## config.mk

```make
export PLATFORM = asap7
export DESIGN_NAME = regfile_write_arbiter
export DESIGN_NICKNAME = d
export VERILOG_FILES = /design/src/rtl/regfile_write_arbiter_pkg.sv /design/src/rtl/regfile_write_arbiter_rr_pick.sv /design/src/rtl/regfile_write_arbiter.sv
export SDC_FILE = /design/constraint.sdc
export NUM_CORES = 1
export LEC_CHECK = 0
export BUFFER_PORTS_ARGS = -buffer_cell BUFx2_ASAP7_75t_R
export CAP_MARGIN = 20
export CORE_MARGIN = 1
export CORE_UTILIZATION = 29
export CORNER = BC
export CTS_CLUSTER_SIZE = 40
export DETAILED_ROUTE_END_ITERATION = 8
export HOLD_SLACK_MARGIN = 2.0
export PLACE_DENSITY = 0.64
export SYNTH_ARGS = -nofsm -noshare
export SYNTH_HDL_FRONTEND = slang
export SYNTH_SLANG_ARGS = --single-unit
```

## constraint.sdc

```tcl
# times in ps, capacitances in fF
create_clock -name clk -period 210 [get_ports clk]
set_input_delay 21 -clock clk [delete_from_list [all_inputs] [get_ports clk]]
set_output_delay 21 -clock clk [all_outputs]
set_load 2 [all_outputs]
```

## src/rtl/regfile_write_arbiter_pkg.sv

```systemverilog
`default_nettype none
// ============================================================================
// Module      : regfile_write_arbiter_pkg
// Description : Shared defaults, source ids and round-robin helper for the
//               register-file write arbiter.
// Revision    : 1.0 - initial release
// ============================================================================
package regfile_write_arbiter_pkg;

    localparam int DEF_XLEN    = 32;
    localparam int DEF_REG_IDX = 5;
    localparam int DEF_NUM_REQ = 3;
    localparam int DEF_SRC_W   = 2;

    localparam int SRC_WB  = 0;
    localparam int SRC_LSU = 1;
    localparam int SRC_MDU = 2;

    // Pointer successor, wrapping at num_req.
    function automatic int rr_next(input int ptr, input int num_req);
        return (ptr + 1 >= num_req) ? 0 : ptr + 1;
    endfunction

endpackage
`default_nettype wire

```

## src/rtl/regfile_write_arbiter_rr_pick.sv

```systemverilog
`default_nettype none
// ============================================================================
// Module      : regfile_write_arbiter_rr_pick
// Description : Stateless round-robin picker; first valid at or after ptr wins.
// Revision    : 1.0 - initial release
// ============================================================================
module regfile_write_arbiter_rr_pick #(
    parameter int NUM_REQ = 3,
    parameter int SRC_W   = 2
) (
    input  logic [NUM_REQ-1:0] valid,
    input  logic [SRC_W-1:0]   ptr,
    output logic [NUM_REQ-1:0] grant,
    output logic [SRC_W-1:0]   winner,
    output logic               any
);

    int w_best;
    int w_dist;

    // The winner is the valid requester with the smallest forward distance from ptr.
    always_comb begin
        w_best = NUM_REQ;
        w_dist = 0;
        winner = '0;
        grant  = '0;
        for (int i = 0; i < NUM_REQ; i++) begin
            w_dist = i - int'(ptr);
            if (w_dist < 0) begin
                w_dist = w_dist + NUM_REQ;
            end
            if (valid[i] && (w_dist < w_best)) begin
                w_best = w_dist;
                winner = SRC_W'(i);
            end
        end
        any = (w_best < NUM_REQ);
        for (int i = 0; i < NUM_REQ; i++) begin
            grant[i] = any && (int'(winner) == i);
        end
    end

endmodule
`default_nettype wire

```

## src/rtl/regfile_write_arbiter.sv

```systemverilog
`default_nettype none
// ============================================================================
// Module      : regfile_write_arbiter
// Description : Round-robin arbitration of result producers onto the single
//               register-file write port, with a one-entry output register.
// Revision    : 1.0 - initial release
// ============================================================================
module regfile_write_arbiter
    import regfile_write_arbiter_pkg::*;
#(
    parameter int XLEN    = DEF_XLEN,
    parameter int REG_IDX = DEF_REG_IDX,
    parameter int NUM_REQ = DEF_NUM_REQ,
    parameter int SRC_W   = DEF_SRC_W
) (
    input  logic                       clk,
    input  logic                       rst,
    input  logic [NUM_REQ-1:0]         req_valid,
    input  logic [NUM_REQ*REG_IDX-1:0] req_idx,
    input  logic [NUM_REQ*XLEN-1:0]    req_val,
    output logic [NUM_REQ-1:0]         req_ready,
    input  logic                       hold,
    output logic [REG_IDX-1:0]         regFileWriteIdx,
    output logic [XLEN-1:0]            regFileWriteVal,
    output logic                       regFileWriteEn,
    output logic [REG_IDX-1:0]         bp_idx,
    output logic [XLEN-1:0]            bp_val,
    output logic [SRC_W-1:0]           wr_src
);

    logic [NUM_REQ-1:0] w_valid_gated;
    logic [NUM_REQ-1:0] w_grant;
    logic [SRC_W-1:0]   w_winner;
    logic               w_any;
    logic [REG_IDX-1:0] w_sel_idx;
    logic [XLEN-1:0]    w_sel_val;
    logic               w_we;

    logic [SRC_W-1:0]   r_ptr;
    logic               r_valid;
    logic [REG_IDX-1:0] r_idx;
    logic [XLEN-1:0]    r_val;
    logic [SRC_W-1:0]   r_src;

    // Reset is folded in so no handshake can be signalled while the block is held in reset.
    assign w_valid_gated = (hold || !rst) ? '0 : req_valid;

    regfile_write_arbiter_rr_pick #(
        .NUM_REQ (NUM_REQ),
        .SRC_W   (SRC_W)
    ) u_pick (
        .valid  (w_valid_gated),
        .ptr    (r_ptr),
        .grant  (w_grant),
        .winner (w_winner),
        .any    (w_any)
    );

    assign req_ready = w_grant;

    always_comb begin
        w_sel_idx = '0;
        w_sel_val = '0;
        for (int i = 0; i < NUM_REQ; i++) begin
            if (w_winner == SRC_W'(i)) begin
                w_sel_idx = req_idx[i*REG_IDX +: REG_IDX];
                w_sel_val = req_val[i*XLEN +: XLEN];
            end
        end
    end

    always_ff @(posedge clk or negedge rst) begin
        if (!rst) begin
            r_ptr   <= '0;
            r_valid <= 1'b0;
            r_idx   <= '0;
            r_val   <= '0;
            r_src   <= '0;
        end else begin
            r_valid <= w_any;
            if (w_any) begin
                r_idx <= w_sel_idx;
                r_val <= w_sel_val;
                r_src <= w_winner;
                r_ptr <= SRC_W'(rr_next(int'(w_winner), NUM_REQ));
            end
        end
    end

    // x0 results are consumed but never reach the register file or bypass bus.
    assign w_we            = r_valid && (r_idx != '0);
    assign regFileWriteEn  = w_we;
    assign regFileWriteIdx = r_idx;
    assign regFileWriteVal = r_val;
    assign wr_src          = r_src;
    assign bp_idx          = w_we ? r_idx : '0;
    assign bp_val          = w_we ? r_val : '0;

endmodule
`default_nettype wire
```

==> impl_summary.txt, run 1 <==
----------------------------------------------------
[Outcome]
  Result of the run ... finished with violations
  Failing checks ... setup timing

[Placed design]
  Buffers added on ports ... 196
  Post-detail-place hpwl ... around 1200 um
  Number of placed instances with taps included ... slightly below 700
  Last weighted congestion value of the routability-driven placer ... approximately 0.58

[Logic synthesis]
  Count of state elements after synthesis ... approximately 40
  Most area-consuming cells after synthesis ... DFFASRHQNx1_ASAP7_75t_R (34%), AND3x1_ASAP7_75t_R (12%), OA21x2_ASAP7_75t_R (12%), OA33x2_ASAP7_75t_R (12%), AND2x2_ASAP7_75t_R (7.7%)
  Netlist Area Pre-Place ... 45.7 sq um
  Primary flip-flop cell chosen by synthesis mapping ... DFFASRHQNx1_ASAP7_75t_R
  Leading cell type by number of instances after synthesis ... AND3x1_ASAP7_75t_R
  Most area-hungry cell type in the Yosys netlist ... DFFASRHQNx1_ASAP7_75t_R
  Share of the yosys chip area belonging to registers ... 34.0%
  Async SR Flop Fraction ... 100%
  Cell types with the highest counts after synthesis ... AND3x1_ASAP7_75t_R (64), OA21x2_ASAP7_75t_R (53), INVx1_ASAP7_75t_R (43)
  Share of the synthesized area in the top cell type ... 34.0%
  Synthesized area per cell ... 0.123 sq um
  Count of different cell masters after synthesis ... 23
  Synthesis Warnings ... 1
  Cell count after synthesis ... 372

[Clock network]
  Maximum clock insertion buffer count ... 2
  Clock transition at the registers of the reported paths ... slightly below 20 ps
  Total clock buffers created by CTS ... 5
  Clock latency of the later-clocked register in the worst-skew pair ... between 40 and 50 ps
  Number of levels the H-tree was split into ... 2
  Clock tree root driver cell ... BUFx4_ASAP7_75t_R
  CTS tree ... built
  Clock sink count ... ~40

[Route]
  Via Count ... between 4,000 and 5,000
  Routed WL per cell ... between 2 and 2.5 um
  Post-DRT Antenna Nets ... 0
  M3 wirelength from detailed routing ... 801 um
  M2 WL ... around 600 um
  Total routed wirelength ... ~1700 um
  DRC marker count from the first detailed-route iteration ... ~150
  DR WL M4 ... 209 um
  DRT Pass-1 Iters ... 3
  Mean number of vias per cell ... ~7
  Drc violations ... 0

[Critical path]
  Total number of cells along the worst setup path ... 6
  Critical Path Sink Type ... output port
  Crit path top cell by count ... OA21x2_ASAP7_75t_R
  Crit path from ... r_ptr[1]$_DFFE_PN0P_
  Largest stage delay, worst path ... roughly 55 ps
  Crit-path cells ... INVx4 > OA21x2 > OA21x2 > BUFx12f > AND3x1 > BUFx3
  Slowest stage cell on the critical path ... DFFASRHQNx1_ASAP7_75t_R
  Worst setup path category ... reg2out
  End point of the critical path ... req_ready[0]
  Required arrival time at the worst endpoint ... approximately 190 ps
  Maximum fanout encountered on the critical timing path ... 4
  Gate family responsible for the most delay along the worst path ... flip-flops
  CP Launch Type ... register
  Sum of buffers and inverters on the critical path ... 3
  Setup slack, reg-to-reg ... -14 ps
  Critical path arrival ... approximately 200 ps
  Reg-to-reg endpoint ... regFileWriteVal[12]$_DFFE_PN0P_
  Reg-to-reg critical path startpoint ... r_ptr[1]$_DFFE_PN0P_
  Worst r2r path cells ... 9

[Floorplan]
  Width of the die ... roughly 15 um
  Total Die Area ... around 210 sq um
  Die Y-Extent ... ~15 um
  Effective utilization at floorplan ... between 20 and 30%
  Row cnt ... 46
  Top-level I/O count ... slightly below 200
  Core Area ... between 150 and 200 sq um

[GRT]
  Gr ovfl total ... 0
  M2 global-route usage ... roughly 20%
  Number of global-route vias before repair ... about 4,700
  Layer carrying the most global-route usage ... M2
  GR Layer Usage M4 ... 4.00%
  GR Layer Usage M3 ... 18.0%
  Maximum number of pins on one net before global-route repair ... 39
  GRT Resource Usage Total ... about a tenth
  Wire length of the first global-routing pass ... between 2000 and 2500 um

[Power and ir drop]
  Clock network fraction of design power ... between 10% and 20%
  Switching power total ... around 0.47 mW
  Leakage Power ... 46.7 nW
  Flop pwr share ... roughly 32%
  IR drop worst, VDD ... 4810 uV
  Logic pwr share ... approximately half
  Switching share of power ... between 30 and 40%
  Internal Dissipation ... 0.863 mW
  Total power per unit cell area ... around 19,000 mW/mm^2

[STA]
  Slew of the pin with the lowest slew margin ... 90.9 ps
  Relative slew margins ... 71.6%
  Final hold violation count ... 0
  Tcrit/Tclk final ... 108%
  Fin. max-slew vios ... 0
  Final-layout setup total negative slack ... -466 ps
  Count of final setup violators ... 48
  FMAX ... about 4.4 GHz
  Clock Skew ... between 2 and 3 ps
  Final worst path period need ... around 230 ps
  Final setup margin ... -17.1 ps
  Unrepaired setup endpoints after global routing ... true

[Worst hold path]
  Type of the worst min-delay path ... in2reg

[Final layout]
  Layout cell share with drive strength beyond 1 ... 66.8%
  # diodes ... 0
  Layout overhead on the synthesized area ... 57.6%
  Count of nets after finishing ... 745
  Filler-free cell count of the finished design ... ~720

[Job]
  Max-capacitance violation count ... 0

----------------------------------------------------
[worst min-delay path by stage]
stage                startpoint                         endpoint  slack (ps)  depth (start not counted)
CTS                  req_val[9]   regFileWriteVal[9]$_DFFE_PN0P_           5                          3
floorplan                   rst             r_ptr[0]$_DFFE_PN0P_           4                          0
finish              req_val[27]  regFileWriteVal[27]$_DFFE_PN0P_           7                          3
global route         req_val[9]   regFileWriteVal[9]$_DFFE_PN0P_           4                          3
detailed placement          rst             r_ptr[1]$_DFFE_PN0P_          26                          1
global placement            rst                r_valid$_DFF_PN0_          26                          1
[metal layers]
layer	up-vias	share of wire (%)
M1	1777	-
M2	2629	36
M3	444	47
M4	112	12
M5	0	5.2
M6	0	0
M7	-	0
[sequential cells by signal, indices dropped and copies added, names as in the netlist]
signal           cells
r_ptr                2
r_valid              1
regFileWriteIdx      5
regFileWriteVal     32
wr_src               1
[power by group through the flow]
stage	Combinational [mW]	Clock, mW	Sequential [mW]
floorplan	0.365	0	0.419
global placement	0.563	0	0.425
detailed placement	0.565	0	0.426
CTS	0.604	0.240	0.415
global route	0.692	0.250	0.436
finish	0.666	0.238	0.432
[stage by stage]
step	utilization, %	total power, mW	cell area, sq um	setup slack [ps]	hold WS (ps)
after floorplan	-	0.785	47.4	18.3	4.10
after CTS	43.2	1.26	66.9	-17.6	5.28
after detailed placement	40.7	0.991	63.1	13.7	26.3
final	46.5	1.34	72.0	-17.1	6.70
after global placement	40.7	0.988	63.1	15.8	26.4
after global routing	46.5	1.38	72.0	-23.4	4.30
[repair_timing]
| item | in CTS | in global routing |
|---|---|---|
| setup buffers | 13 | 6 |
| setup endpoints to repair | 36 | 73 |
| gates resized for setup | 24 | 101 |
| gates cloned | 5 | 6 |
| hold buffers | 3 | 0 |
| pin swaps | 1 | 17 |
| endpoints found under the hold margin | 3 | 0 |
[cell type report]
| class | count | area (sq um) |
|---|---|---|
| Sequential cell | 41 | 15.5 |
| Fill cell | 818 | 82.9 |
| Tie cell | 41 | 1.79 |
| Timing Repair Buffer | 250 | 22.8 |
| Inverter | 46 | 2.14 |
| Clock buffer | 8 | 1.09 |
| Multi-Input combinational cell | 243 | 26.0 |
| Tap cell | 92 | 2.68 |
[cells by family after synthesis]
kind of cell	after synthesis	synth area share [%]
AOI/OAI and AO/OA	95	24.9
DFF	41	34.0
and+or+nand+nor	148	28.5
other	1	0.0958
buffers and inverters	87	12.5
[cells in the final DEF (no fill, tap or decap), drive strengths merged, types with 2 or more instances in the layout]
cell type / Yosys / routed
AND2: 40 / 40
NAND2: 2 / 2
TIEHI: 1 / 41
OAI21: 2 / 2
INV: 46 / 46
AO21: 2 / 2
OA33: 37 / 37
DFFASRHQN: 41 / 41
BUF: 41 / 258
OA21: 53 / 53
NOR2: 37 / 37
AND3: 64 / 64
[worst min-delay path, cell delays in order]
cell and delay, ps:
BUFx2_ASAP7_75t_R 10, AND3x1_ASAP7_75t_R 10, OA33x2_ASAP7_75t_R 23
(Power assumes the default switching activity.)
==> run 2: changes to the inputs <==
--- a/config.mk
+++ b/config.mk
@@ -10,10 +10,10 @@
 export CORE_MARGIN = 1
 export CORE_UTILIZATION = 29
 export CORNER = BC
-export CTS_CLUSTER_SIZE = 40
 export DETAILED_ROUTE_END_ITERATION = 8
 export HOLD_SLACK_MARGIN = 2.0
 export PLACE_DENSITY = 0.64
+export RECOVER_POWER = 25
 export SYNTH_ARGS = -nofsm -noshare
 export SYNTH_HDL_FRONTEND = slang
 export SYNTH_SLANG_ARGS = --single-unit
==> run 2 against run 1 <==
The run still ends with setup timing unresolved. Sequential power hardly changed. Global-route usage stayed put. Sequential cell count stayed put. Critical path depth stayed put. Routed wire length stayed put. Sequential share of layout area hardly changed. Clock-buffer cell count stayed put. Cell count stayed put. Via count hardly changed. First-iteration DRC count stayed put. Critical endpoint unchanged. Register-to-register slack hardly changed. Final area hardly changed. Highest routed layer unchanged.
==> impl_summary.txt, run 2 (synthesis gave the netlist of run 1 again) <==
----------------------------------------------------
[Clock network]
  Clock latency of the later-clocked register in the worst-skew pair ... 44 ps (about the same)
  CTS tree ... built
  Number of levels the H-tree was split into ... 2 (unchanged)
  Total clock buffers created by CTS ... 5 (unchanged)
  Clock sink count ... 41 (unchanged)
  Maximum clock insertion buffer count ... 2 (unchanged)
  Clock tree root driver cell ... BUFx4_ASAP7_75t_R
  Clock transition at the registers of the reported paths ... 19 ps (about the same)

[STA]
  Final setup margin ... -17.1 ps (-0.00450 ps)
  Tcrit/Tclk final ... 108% (about the same)
  Post-Route Hold Slack ... 6.70 ps (-0.000460 ps)
  Unrepaired setup endpoints after global routing ... true
  Fin. max-slew vios ... 0 (unchanged)
  Slew of the pin with the lowest slew margin ... 131 ps (+40.1 ps)
  FMAX ... 4.40 GHz (about the same)
  Clock Skew ... 2.86 ps (+0.00262 ps)
  Relative slew margins ... 59.1% (-13 points)
  Count of final setup violators ... 48 (unchanged)
  Final hold violation count ... 0 (unchanged)
  Final worst path period need ... 227 ps (+0.00450 ps)

[Power and ir drop]
  Total power per unit cell area ... 18,600 mW/mm^2 (about the same)
  Flop pwr share ... 32.4% (about the same)
  Clock network fraction of design power ... 17.8% (about the same)
  Switching power total ... 0.474 mW (about the same)
  Leakage Power ... 46.6 nW (about the same)
  IR drop worst, VDD ... 4810 uV (about the same)
  Design Power ... 1.34 mW (about the same)
  Switching share of power ... 35.5% (about the same)
  Internal Dissipation ... 0.863 mW (about the same)
  Logic pwr share ... 49.8% (about the same)

[Floorplan]
  Row cnt ... 46 (unchanged)
  Die Y-Extent ... 14.5 um (unchanged)
  Total Die Area ... 212 sq um (unchanged)
  Width of the die ... 14.5 um (unchanged)
  Top-level I/O count ... 197 (unchanged)
  Core Area ... 155 sq um (unchanged)
  Effective utilization at floorplan ... 29.5% (unchanged)

[GRT]
  GRT Resource Usage Total ... 9.30% (unchanged)
  Gr ovfl total ... 0 (unchanged)
  Number of global-route vias before repair ... 4,725 (unchanged)
  Wire length of the first global-routing pass ... 2450 um (unchanged)
  Maximum number of pins on one net before global-route repair ... 39 (unchanged)

[Final layout]
  Max reg flops ... 32 (unchanged)
  Post-Route Utilization ... 46.5% (about the same)
  Leading cell types in the layout, fill and taps excluded ... BUFx2_ASAP7_75t_R (164), AND3x1_ASAP7_75t_R (64), BUFx3_ASAP7_75t_R (55)
  Register Area ... 15.5 sq um (unchanged)
  Layout overhead on the synthesized area ... 57.6% (about the same)
  # diodes ... 0 (unchanged)
  Layout filler cell count ... 819 (+0.12%)
  Count of nets after finishing ... 745 (unchanged)
  Filler-free cell count of the finished design ... 721 (unchanged)
  Multi-input gate area in the final layout ... 26.0 sq um (unchanged)
  Most frequent standard cell in the layout excluding fill and tap cells ... BUFx2_ASAP7_75t_R
  Layout cell share with drive strength beyond 1 ... 66.8% (unchanged)

[Route]
  DRT Pass-1 Iters ... 3 (unchanged)
  Drc violations ... 0 (unchanged)
  Routed WL per cell ... 2.38 um (unchanged)
  Total routed wirelength ... 1720 um (unchanged)
  Mean number of vias per cell ... 6.89 (about the same)
  DRC marker count from the first detailed-route iteration ... 148 (unchanged)
  Post-DRT Antenna Nets ... 0 (unchanged)
  M2 WL ... 616 um (unchanged)
  M3 wirelength from detailed routing ... 801 um (unchanged)
  DR WL M4 ... 209 um (unchanged)
  Via Count ... 4,965 (+0.060%)

[Critical path]
  Critical Path Sink Type ... output port
  Required arrival time at the worst endpoint ... 189 ps (about the same)
  Worst r2r path cells ... 9 (unchanged)
  Reg-to-reg endpoint ... regFileWriteVal[12]$_DFFE_PN0P_
  End point of the critical path ... req_ready[0]
  Reg-to-reg critical path startpoint ... r_ptr[1]$_DFFE_PN0P_
  Setup slack, reg-to-reg ... -14 ps (about the same)
  Worst setup path category ... reg2out
  Critical path arrival ... 206 ps (about the same)
  Crit path from ... r_ptr[1]$_DFFE_PN0P_
  CP Launch Type ... register
  Maximum fanout encountered on the critical timing path ... 4 (unchanged)

[Worst hold path]
  Type of the worst min-delay path ... in2reg

[Outcome]
  Result of the run ... finished with violations
  Failing checks ... setup timing

[Placed design]
  Last weighted congestion value of the routability-driven placer ... 0.582 (unchanged)
  Buffers added on ports ... 196 (unchanged)
  Number of placed instances with taps included ... 681 (unchanged)
  Post-detail-place hpwl ... 1160 um (unchanged)

[Job]
  Max-capacitance violation count ... 0 (unchanged)

----------------------------------------------------
-- run 2: cell types whose count changed in the layout (fill, tap and decap cells not counted) --
cell / delta
BUFx2_ASAP7_75t_R: +1
BUFx3_ASAP7_75t_R: -1
-- run 2: power groups by stage --
stage	clock, mW	sequential [mW]	combinational (mW)
finish	0.238	0.433	0.666
global route	0.250	0.437	0.692
CTS	0.240	0.415	0.604
detailed placement	0	0.426	0.565
global placement	0	0.425	0.563
floorplan	0	0.419	0.365
-- run 2: per-stage QoR --
stage,setup TNS (ps),cell area (sq um),setup slack [ps]
after floorplan,0,47.4,18.3
after global placement,0,63.1,15.8
final,-467,72.0,-17.1
after global routing,-798,72.0,-23.4
after CTS,-96.2,66.9,-17.6
after detailed placement,0,63.1,13.7
-- run 2: how the worst min path moves through the flow --
stage | start | to | depth (start not counted) | slack [ps]
floorplan | rst | r_ptr[0]$_DFFE_PN0P_ | 0 | 4
global placement | rst | r_valid$_DFF_PN0_ | 1 | 26
detailed placement | rst | r_ptr[1]$_DFFE_PN0P_ | 1 | 26
CTS | req_val[9] | regFileWriteVal[9]$_DFFE_PN0P_ | 3 | 5
global route | req_val[9] | regFileWriteVal[9]$_DFFE_PN0P_ | 3 | 4
finish | req_val[27] | regFileWriteVal[27]$_DFFE_PN0P_ | 3 | 7
-- run 2: timing repair --
| action | in CTS | in global routing |
|---|---|---|
| setup buffers | 13 | 6 |
| endpoints found under the hold margin | 3 | 0 |
| resized for setup | 24 | 101 |
| setup endpoints to repair | 36 | 73 |
| cloned | 5 | 6 |
| pin swaps | 1 | 17 |
| hold buffers | 3 | 0 |
-- run 2: cell type report --
cell class	count	share of cell area, %
Tie cell	41	2.49
Multi-Input combinational cell	243	36.1
Tap cell	92	3.73
Inverter	46	2.98
Sequential cell	41	21.6
Clock buffer	8	1.52
Timing Repair Buffer	250	31.6
-- run 2: worst max-delay path: stages, from the launching register on --
cell	delay (ps)
DFFASRHQNx1_ASAP7_75t_R	55
INVx4_ASAP7_75t_R	10
OA21x2_ASAP7_75t_R	17
OA21x2_ASAP7_75t_R	28
BUFx12f_ASAP7_75t_R	16
AND3x1_ASAP7_75t_R	19
BUFx3_ASAP7_75t_R	15
-- run 2: layer usage --
| layer | part of all wire [%] | up-vias | track usage (%) |
|---|---|---|---|
| M7 | 0 | - | 0 |
| M6 | 0 | 0 | 0 |
| M5 | 5.2 | 0 | 3.43 |
| M4 | 12 | 112 | 4.00 |
| M3 | 47 | 444 | 18.0 |
| M2 | 36 | 2632 | 20.0 |
| M1 | - | 1777 | - |
==> run 3: changes to the inputs <==
==> constraint.sdc (replaced) <==
# times in ps, capacitances in fF
create_clock -name clk -period 210 [get_ports clk]
set_input_delay 42 -clock clk [delete_from_list [all_inputs] [get_ports clk]]
set_output_delay 42 -clock clk [all_outputs]
set_load 2 [all_outputs]
==> run 3 against run 2 <==
The flow still finishes with violations (setup timing). Clock skew decreased by 0.89 ps. Final area decreased by 3.2%. Routed wire length decreased by 4.8%. Hold slack improved by 15 ps. Non-clock buffer count decreased by 4. Combinational power decreased by 5.3%. Clock power decreased by 24%. Cell count decreased by 0.69%. First-iteration DRC count increased by 16%. Power decreased by 7.8%. Via count decreased by 3.0%. Global-route usage decreased by 0.48 points.
==> impl_summary.txt, run 3 (synthesis gave the netlist of run 1 again) <==
----------------------------------------------------
[Outcome]
  Result of the run ... finished with violations
  Failing checks ... setup timing

[GRT]
  Gr ovfl total ... 0 (unchanged)
  Number of global-route vias before repair ... 4,700 (-0.53%)
  Wire length of the first global-routing pass ... 2350 um (-3.8%)
  GRT Resource Usage Total ... 8.83% (-0.48 points)
  Maximum number of pins on one net before global-route repair ... 24 (-38%)

[Clock network]
  Clock latency of the later-clocked register in the worst-skew pair ... 42 ps (-2 ps)
  Total clock buffers created by CTS ... 5 (unchanged)
  Clock tree root driver cell ... BUFx4_ASAP7_75t_R
  Clock sink count ... 41 (unchanged)
  Clock transition at the registers of the reported paths ... 18 ps (about the same)
  Number of levels the H-tree was split into ... 2 (unchanged)
  Maximum clock insertion buffer count ... 2 (unchanged)
  Number of buffers inserted for hold repair after clock tree synthesis ... 0 (-3)
  CTS tree ... built

[STA]
  Final hold violation count ... 0 (unchanged)
  Tcrit/Tclk final ... 113% (+4.9 points)
  FMAX ... 4.21 GHz (-4.3%)
  Final-layout setup total negative slack ... -893 ps (-426 ps)
  Final setup margin ... -27.4 ps (-10.3 ps)
  Clock Skew ... 1.97 ps (-0.887 ps)
  Fin. max-slew vios ... 0 (unchanged)
  Slew of the pin with the lowest slew margin ... 88.5 ps (-42.4 ps)
  Count of final setup violators ... 40 (-17%)
  Relative slew margins ... 72.3% (+13 points)
  Final worst path period need ... 237 ps (+10.3 ps)
  Unrepaired setup endpoints after global routing ... true

[Floorplan]
  Core Area ... 155 sq um (unchanged)
  Row cnt ... 46 (unchanged)
  Total Die Area ... 212 sq um (unchanged)
  Top-level I/O count ... 197 (unchanged)
  Effective utilization at floorplan ... 29.5% (unchanged)
  Width of the die ... 14.5 um (unchanged)
  Die Y-Extent ... 14.5 um (unchanged)

[Critical path]
  Worst setup path category ... reg2out
  Critical path arrival ... 195 ps (-11 ps)
  Critical Path Sink Type ... output port
  Maximum fanout encountered on the critical timing path ... 8 (+4)
  Required arrival time at the worst endpoint ... 168 ps (-21 ps)
  CP Launch Type ... register

[Final layout]
  Layout overhead on the synthesized area ... 52.6%
  Layout cell share with drive strength beyond 1 ... 63.0% (-3.8 points)
  # diodes ... 0 (unchanged)
  Most frequent standard cell in the layout excluding fill and tap cells ... BUFx2_ASAP7_75t_R
  Count of nets after finishing ... 741 (-0.54%)
  Leading cell types in the layout, fill and taps excluded ... BUFx2_ASAP7_75t_R (163), AND3x1_ASAP7_75t_R (63), BUFx3_ASAP7_75t_R (58)
  Max reg flops ... 32 (unchanged)

[Route]
  Via Count ... 4,816 (-3.0%)
  Mean number of vias per cell ... 6.73 (-2.3%)
  Total routed wirelength ... 1640 um (-4.8%)
  Routed WL per cell ... 2.28 um (-4.1%)
  DRT Pass-1 Iters ... 4 (+1)
  Post-DRT Antenna Nets ... 0 (unchanged)
  DRC marker count from the first detailed-route iteration ... 172 (+16%)
  Drc violations ... 0 (unchanged)

[Placed design]
  Last weighted congestion value of the routability-driven placer ... 0.587 (+0.98%)
  Buffers added on ports ... 196 (unchanged)
  Post-detail-place hpwl ... 1210 um (+4.5%)
  Setup Slack @ Placement ... -0.757 ps (-14.4 ps)

[Job]
  Max-capacitance violation count ... 0 (unchanged)

[Worst hold path]
  Type of the worst min-delay path ... in2async

[Power and ir drop]
  Total power per unit cell area ... 17,700 mW/mm^2 (-4.8%)
  IR drop worst, VDD ... 3010 uV (-37%)
  Leakage Power ... 43.2 nW (-7.4%)

----------------------------------------------------
run 3: changes by cell type in the layout (fill, tap and decap cells not counted), moves of 3 or more:
| cell | before | now |
|---|---|---|
| AND2x4_ASAP7_75t_R | 1 | 7 |
| BUFx4f_ASAP7_75t_R | 0 | 3 |
| NOR2x1_ASAP7_75t_R | 12 | 33 |
| NOR2x2_ASAP7_75t_R | 25 | 4 |
| BUFx6f_ASAP7_75t_R | 17 | 14 |
| BUFx12f_ASAP7_75t_R | 13 | 9 |
| AND2x2_ASAP7_75t_R | 39 | 33 |
| BUFx3_ASAP7_75t_R | 55 | 58 |
run 3: layout make-up:
type                    count  area, sq um
fillers                   824         85.2
tie cells                  41         1.79
clock buffers               7        0.758
repair buffers            246         21.6
multi-input cells         243         25.1
flip-flops and latches     41         15.5
inverters                  46         2.13
well taps                  92         2.68
run 3: final timing paths:
check	start	endpoint	slack [ps]	depth (start not counted)
min in group clk	req_idx[3]	regFileWriteIdx[3]$_DFFE_PN0P_	29	3
min	rst	regFileWriteVal[12]$_DFFE_PN0P_	22	2
min reg2reg	wr_src[1]$_DFFE_PN0P_	wr_src[1]$_DFFE_PN0P_	50	2
max in group asynchronous	rst	regFileWriteVal[7]$_DFFE_PN0P_	114	3
max reg2reg	r_ptr[1]$_DFFE_PN0P_	regFileWriteVal[30]$_DFFE_PN0P_	-0.8	8
max	regFileWriteIdx[4]$_DFFE_PN0P_	bp_val[19]	-27	5
run 3: through the flow:
step	area, sq um	std cells	total power [mW]	util, %	hold WS [ps]
after floorplan	47.4	412	0.785	-	25.1
after global placement	64.3	691	0.999	41.5	48.2
after detailed placement	64.3	691	1.00	41.5	48.4
after CTS	67.3	708	1.21	43.5	8.77
after global routing	69.7	716	1.27	45.0	21.5
final	69.7	716	1.23	45.0	21.7
run 3: report_power, final:
group	internal [mW]	total, mW	switching (mW)
registers	0.362	0.421	0.0590
logic	0.348	0.631	0.283
clock network	0.0847	0.181	0.0959
run 3: repair_timing:
action | CTS | global route
endpoints found under the hold margin | 0 | 0
setup endpoints to repair | 36 | 71
gates resized for setup | 51 | 34
pin swaps | 2 | 6
gates cloned | 1 | 6
setup buffers | 9 | 4
run 3: routing by layer:
layer / vias to the layer above / GRT usage, % / wire length (um) / part of all wire (%)
M1: 1768 / - / - / -
M2: 2509 / 18.4 / 567 / 35
M3: 424 / 17.8 / 777 / 47
M4: 115 / 3.53 / 195 / 12
M5: 0 / 3.23 / 95 / 5.8
M6: 0 / 0 / 0 / 0
M7: - / 0 / 0 / 0
run 3: worst max-delay path: stages (launching register included):
cell and delay [ps]:
DFFASRHQNx1_ASAP7_75t_R 50, AND4x1_ASAP7_75t_R 25, AO21x2_ASAP7_75t_R 26, BUFx6f_ASAP7_75t_R 20, NOR2x1_ASAP7_75t_R 11, BUFx3_ASAP7_75t_R 15
